--- config.mk ---
export PLATFORM = asap7
export DESIGN_NAME = iterative_muldiv
export DESIGN_NICKNAME = d
export VERILOG_FILES = /design/src/rtl/muldiv_pkg.sv /design/src/rtl/muldiv_step.sv /design/src/rtl/iterative_muldiv.sv
export SDC_FILE = /design/constraint.sdc
export NUM_CORES = 1
export LEC_CHECK = 0
export BUFFER_PORTS_ARGS = -buffer_cell BUFx3_ASAP7_75t_R
export CAP_MARGIN = 20
export CORE_MARGIN = 1
export CORE_UTILIZATION = 40
export CORNER = BC
export DETAILED_ROUTE_END_ITERATION = 6
export MAX_ROUTING_LAYER = M5
export SYNTH_ARGS = -nofsm -noshare
export SYNTH_HDL_FRONTEND = slang
export SYNTH_HIERARCHICAL = 1
export SYNTH_MINIMUM_KEEP_SIZE = 0
export SYNTH_SLANG_ARGS = --single-unit
--- constraint.sdc ---
# times in ps, capacitances in fF
create_clock -name clk -period 290 [get_ports clk]
set_clock_uncertainty 20 [all_clocks]
set_input_delay 14.5 -clock clk [delete_from_list [all_inputs] [get_ports clk]]
set_output_delay 14.5 -clock clk [all_outputs]
set_load 0.5 [all_outputs]
--- src/rtl/muldiv_pkg.sv ---
// Shared types and constants for the iterative multiply/divide unit.
`timescale 1ns/1ps
package muldiv_pkg;

    localparam int MULDIV_DATA_W = 8;
    localparam int MULDIV_ADDR_W = 3;
    localparam int MULDIV_ITERS  = MULDIV_DATA_W;

    localparam logic [MULDIV_DATA_W-1:0] DIV0_QUOTIENT = 8'hFF;

    localparam logic OP_MUL = 1'b0;
    localparam logic OP_DIV = 1'b1;

    typedef enum logic [1:0] {
        IDLE  = 2'd0,
        CALC  = 2'd1,
        WB_LO = 2'd2,
        WB_HI = 2'd3
    } stateT;

endpackage

--- src/rtl/muldiv_step.sv ---
// One combinational iteration of the shift-add multiplier or restoring divider.
// The accumulator is {upper, lower}: for MUL {partial product, remaining
// multiplier bits}; for DIV {remainder, dividend bits / quotient bits}.
// For DIV the quotient bit is returned separately and accOut[0] is left 0.
`timescale 1ns/1ps
module muldiv_step
    import muldiv_pkg::*;
#(
    parameter int DATA_W = MULDIV_DATA_W
) (
    input  logic [2*DATA_W-1:0] accIn,
    input  logic [DATA_W-1:0]   operand,
    input  logic                op,
    output logic [2*DATA_W-1:0] accOut,
    output logic                qBit
);

    logic [DATA_W:0]   mulSum;
    logic [DATA_W:0]   divTrial;
    logic [DATA_W-1:0] divDiff;

    // Single iteration for either operation
    always_comb begin
        // MUL: add multiplicand when the current multiplier LSB is set, then shift right
        mulSum   = {1'b0, accIn[2*DATA_W-1:DATA_W]} + (accIn[0] ? {1'b0, operand} : '0);
        // DIV: shift the next dividend bit into the remainder and trial-subtract
        divTrial = {accIn[2*DATA_W-1:DATA_W], accIn[DATA_W-1]};
        divDiff  = divTrial[DATA_W-1:0] - operand;
        qBit     = 1'b0;
        if (op == OP_DIV) begin
            qBit   = (divTrial >= {1'b0, operand});
            accOut = {(qBit ? divDiff : divTrial[DATA_W-1:0]), accIn[DATA_W-2:0], 1'b0};
        end else begin
            accOut = {mulSum, accIn[DATA_W-1:1]};
        end
    end

endmodule

--- src/rtl/iterative_muldiv.sv ---
// Multi-cycle unsigned 8-bit multiply/divide unit with a two-cycle register
// bank write-back (low byte/quotient, then high byte/remainder).
// Optional feature macro: ITERATIVE_MULDIV_DIV_EN enables the divide path,
// the divide-by-zero shortcut and the divByZero flag; otherwise every
// request is a multiply and divByZero reads 0.
`timescale 1ns/1ps
module iterative_muldiv
    import muldiv_pkg::*;
#(
    parameter int DATA_W = MULDIV_DATA_W,
    parameter int ADDR_W = MULDIV_ADDR_W
) (
    input  logic              clk,
    input  logic              rstN,
    input  logic              start,
    input  logic              op,
    input  logic [DATA_W-1:0] operandA,
    input  logic [DATA_W-1:0] operandB,
    input  logic [ADDR_W-1:0] destReg,
    output logic              busy,
    output logic              done,
    output logic              divByZero,
    output logic              regWrite,
    output logic [ADDR_W-1:0] writeRegister,
    output logic [DATA_W-1:0] writeData
);

    localparam int CNT_W = $clog2(MULDIV_ITERS + 1);
`ifdef ITERATIVE_MULDIV_DIV_EN
    localparam logic DIV_EN = 1'b1;
`else
    localparam logic DIV_EN = 1'b0;
`endif

    stateT               state, stateNext;
    logic [2*DATA_W-1:0] acc, accNext, stepAcc;
    logic                stepQBit;
    logic [DATA_W-1:0]   stepOperand;
    logic                opQ;
    logic [ADDR_W-1:0]   destQ;
    logic [CNT_W-1:0]    cnt, cntNext;
    logic                regWriteNext, doneNext;
    logic [ADDR_W-1:0]   writeRegisterNext;
    logic [DATA_W-1:0]   writeDataNext;
    logic                accept, reqDiv, reqDiv0;

    assign accept  = (state == IDLE) && start;
    assign reqDiv  = DIV_EN && (op == OP_DIV);
    assign reqDiv0 = reqDiv && (operandB == '0);
    assign busy    = (state != IDLE);

    muldiv_step #(.DATA_W(DATA_W)) uStep (
        .accIn  (acc),
        .operand(stepOperand),
        .op     (opQ),
        .accOut (stepAcc),
        .qBit   (stepQBit)
    );

    // Next state, datapath update and next value of the registered write port
    always_comb begin
        stateNext         = state;
        accNext           = acc;
        cntNext           = cnt;
        regWriteNext      = 1'b0;
        writeRegisterNext = '0;
        writeDataNext     = '0;
        doneNext          = 1'b0;
        case (state)
            IDLE: begin
                if (accept) begin
                    if (reqDiv0) begin
                        // Skip iteration: quotient all-ones, remainder = dividend
                        stateNext         = WB_LO;
                        accNext           = {operandA, DATA_W'(DIV0_QUOTIENT)};
                        regWriteNext      = 1'b1;
                        writeRegisterNext = destReg;
                        writeDataNext     = DATA_W'(DIV0_QUOTIENT);
                    end else begin
                        stateNext = CALC;
                        accNext   = {{DATA_W{1'b0}}, (reqDiv ? operandA : operandB)};
                        cntNext   = CNT_W'(MULDIV_ITERS);
                    end
                end
            end
            CALC: begin
                accNext = {stepAcc[2*DATA_W-1:1], stepAcc[0] | stepQBit};
                cntNext = cnt - CNT_W'(1);
                if (cnt == CNT_W'(1)) begin
                    stateNext         = WB_LO;
                    regWriteNext      = 1'b1;
                    writeRegisterNext = destQ;
                    writeDataNext     = accNext[DATA_W-1:0];
                end
            end
            WB_LO: begin
                stateNext         = WB_HI;
                regWriteNext      = 1'b1;
                writeRegisterNext = destQ + ADDR_W'(1);
                writeDataNext     = acc[2*DATA_W-1:DATA_W];
                doneNext          = 1'b1;
            end
            WB_HI: begin
                stateNext = IDLE;
            end
            default: begin
                stateNext = IDLE;
            end
        endcase
    end

    // State, datapath and registered write-port outputs
    always_ff @(posedge clk or negedge rstN) begin
        if (!rstN) begin
            state         <= IDLE;
            acc           <= '0;
            cnt           <= '0;
            opQ           <= OP_MUL;
            destQ         <= '0;
            stepOperand   <= '0;
            regWrite      <= 1'b0;
            writeRegister <= '0;
            writeData     <= '0;
            done          <= 1'b0;
        end else begin
            state         <= stateNext;
            acc           <= accNext;
            cnt           <= cntNext;
            regWrite      <= regWriteNext;
            writeRegister <= writeRegisterNext;
            writeData     <= writeDataNext;
            done          <= doneNext;
            if (accept) begin
                opQ         <= reqDiv ? OP_DIV : OP_MUL;
                destQ       <= destReg;
                stepOperand <= reqDiv ? operandB : operandA;
            end
        end
    end

`ifdef ITERATIVE_MULDIV_DIV_EN
    // Sticky divide-by-zero flag, re-evaluated on every accepted request
    always_ff @(posedge clk or negedge rstN) begin
        if (!rstN) begin
            divByZero <= 1'b0;
        end else if (accept) begin
            divByZero <= reqDiv0;
        end
    end
`else
    assign divByZero = 1'b0;
`endif

endmodule

==> impl_results.md <==
- Core outline area: 129.2 µm²
- Class of the most critical hold timing path: in -> async
- Register area: 17.44 µm²
- M3 Usage GRT: 0.1354
- Main flop type after synthesis: DFFASRHQNx1
- RD Place Congestion: 0.6110
- Failing checks: negative hold slack
- Max-slew headroom at the worst pin: 0.5052
- Clock Latency Late Sink: 44 ps
- Share of layout cells above drive strength 1: 0.4307
- Startpoint class of the critical path: flip-flop
- Ys async rst share: 1.000
- RSZ-0062 raised after global routing: no
- Fillers: 689
- Diode count: 0
- Synthesized cell area: 52.59 µm²
- Comb pwr share: 0.736
- Setup crit end: acc[14]
- Critical path fanouts, max: 17
- Clock Power Share: 0.067
- Multi-input logic area: 28.72 µm²
- Critical Path AT: 302 ps
- Area growth, synth to finish: 22.71%
- Syn_area_per_cell: 0.1311 µm²
- Hold Vio Cnt, Final: 6
- Final TNS setup: 0 ps
- First DRT Iteration DRCs: 95
- Root buf cell: BUFx4
- IO buf count: 35
- Drt drc: 0
- First-pass GRT wire length: 1.620 mm
- DR vias: 3981
- Total grt overflow: 0
- Cts bufs inserted: 5
- Pre-antenna DRT Iters: 4
- Reg power frac: 0.197
- Worst hold slack: -1.074 ps
- Drt total wl: 990 µm
- Post-synthesis sequential area ratio: 0.3316
- # IOs: 38
- CTS tree: done
- Reg2Reg Launch Point: acc[0]
- PwrDens: 35670 mW/mm²
- Post-synth cell types: 44
- Switching power: 939.4 µW
- Initial Util: 0.4070
- H-tree depth: 2
- Nets@finish: 573
- GR Layer Usage M2: 0.1649
- Grt M4 use: 0.01855
- CP Class: reg -> reg
- Tot Pwr: 2.302 mW
- Crit share post-route: 0.9690
- Worst EP required: 311 ps
- Vias in the first global route: 3616
- Die Area: 181.3 µm²
- Maximum vdd drop: 7.859 mV
- Max Fclk: 3.559 GHz
- Final Critical Period: 281.0 ps
- Setup crit end kind: flip-flop
- Worst Reg-to-Reg Cells: 9
- Post-Syn Instances: 401
- GRT Total Usage: 0.08799
- Total internal power: 1.362 mW
- Slew Limit Fails: 0
- DPL Wire Length: 727.4 µm
- Setup slack, reg-to-reg: 9 ps
- Synthesis warning total: 33
- Worst r2r dst: acc[14]
- Worst slew pin tran: 158.3 ps
- Clock sink total: 46
- Pin count of the biggest net entering global routing: 47
- Most utilized layer in the global route result: M2
- Row count: 42
- Die X: 13.47 µm
- Sw Share: 0.4081
- Final core occ: 0.4994
- #FFs+latches synth: 46
- Leak Pwr: 34.87 nW
- Clock buffer depth: 2
- Vias/cell: 6.299
- Max cap viols: 0
- Crit. Startpoint: acc[0]
- Status: finished with violations
- Final ANT Viol Nets: 0
- CTS clk-pin slew, worst paths: 22 ps
- Average wire per standard cell: 1.566 µm
- Final setup viols: 0
- Die Height: 13.47 µm
-- per-stage QoR --
| step | setup WS (ps) | cells | cell area (µm²) |
|---|---|---|---|
| after global placement | 7.342 | 552 | 58.33 |
| final | 8.987 | 632 | 64.53 |
| after CTS | 3.788 | 632 | 64.50 |
| after floorplan | -3.815 | 447 | 54.75 |
| after global routing | 2.811 | 632 | 64.53 |
| after detailed placement | 7.446 | 552 | 58.33 |
-- kinds of logic after synthesis --
group	Yosys count	share of synthesized area
buffers and inverters	95	0.1217
adder cells (fa/ha/maj)	9	0.02661
XOR/XNOR	25	0.07680
AND/OR/NAND/NOR	113	0.2035
flip-flops	46	0.3316
AO/OA/AOI/OAI	111	0.2381
other	2	0.001663
-- Yosys cell counts, types with 12 or more instances --
library cell,instances,area [µm²]
NAND2x1,25,2.187
AO21x1,38,3.324
OA21x2,19,1.939
BUFx2,12,0.8748
AND3x1,19,1.662
NOR2x1,18,1.575
DFFASRHQNx1,46,17.44
XNOR2x2,20,3.208
INVx1,56,2.449
AO32x1,17,1.983
AND2x2,25,2.187
-- registers in the layout, summed over array words and instances (netlist names) --
register / flops
state: 2
cnt: 4
writeData: 8
destQ: 3
done: 1
writeRegister: 3
acc: 16
regWrite: 1
stepOperand: 8
-- critical path: stages (launching register included) --
cell and delay (ps):
DFFASRHQNx1 49, INVx2 11, BUFx3 24, OA211x2 31, AO32x1 31, AND3x1 15, AO221x1 26, AND3x1 14
OR5x1 30, AO32x2 25
-- power by group through the flow --
stage / sequential [mW] / combinational (mW) / clock (mW)
2_1_floorplan: 0.432 / 1.55 / 0
3_3_place_gp: 0.459 / 1.60 / 0
3_5_place_dp: 0.460 / 1.61 / 0
4_1_cts: 0.453 / 1.69 / 0.155
5_1_grt: 0.461 / 1.77 / 0.162
6_report: 0.454 / 1.69 / 0.153
-- cells in the final DEF, fill, tap and decap left out, types with 2 or more instances in the layout --
cell type and instances:
OR2x2 2, AO32x1 17, AND4x1 3, NOR3x1 7, AND3x1 19, AO22x1 4
XOR2x2 3, OA21x2 19, INVx1 54, AO221x1 5, DFFASRHQNx1 46, AO222x2 2
OR3x1 7, OA211x2 8, MAJx2 6, OR5x1 2, AND2x2 24, TIELOx1 2
FAx1 3, AO32x2 2, INVx3 3, NAND2x1 25, BUFx4 5, BUFx2 72
XNOR2x1 2, INVx2 4, XNOR2x2 20, AO21x1 38, AOI21x1 4, BUFx3 55
AND5x1 2, OA31x2 5, NOR2x1 18, TIEHIx1 46, INVx5 2, OAI21x1 4
-- layout make-up --
type,count,share of cell area
multi-input cells,258,0.4451
flip-flops and latches,46,0.2702
repair buffers,127,0.1559
inverters,61,0.04406
well taps,84,0.03796
tie cells,48,0.03254
clock buffers,6,0.01152
clock inverters,2,0.002711
-- how the worst min path moves through the flow --
stage / slack (ps) / end / cells past startpoint / start
after CTS: 0.9 / state[0] / 5 / start
after detailed placement: 8 / destQ[2] / 2 / destReg[2]
after global routing: 0.8 / acc[0] / 5 / operandB[0]
after floorplan: -22 / acc[0] / 0 / rstN
after global placement: 8 / destQ[2] / 2 / destReg[2]
final: -1 / writeData[6] / 3 / rstN
-- repair_timing --
action                                  in CTS  in global routing
hold buffers                                72                  0
setup buffers                                0                  0
hold endpoints to repair                    75                  0
gates resized for setup                      0                  2
endpoints found under the setup margin       0                  4
-- metal layers --
metal	routed length, µm	up-vias	part of all wire
M1	-	1585	-
M2	425	2221	0.43
M3	479	159	0.48
M4	72	16	0.073
M5	12	0	0.012
M6	0	0	0
M7	0	-	0
(Power assumes the default switching activity.)
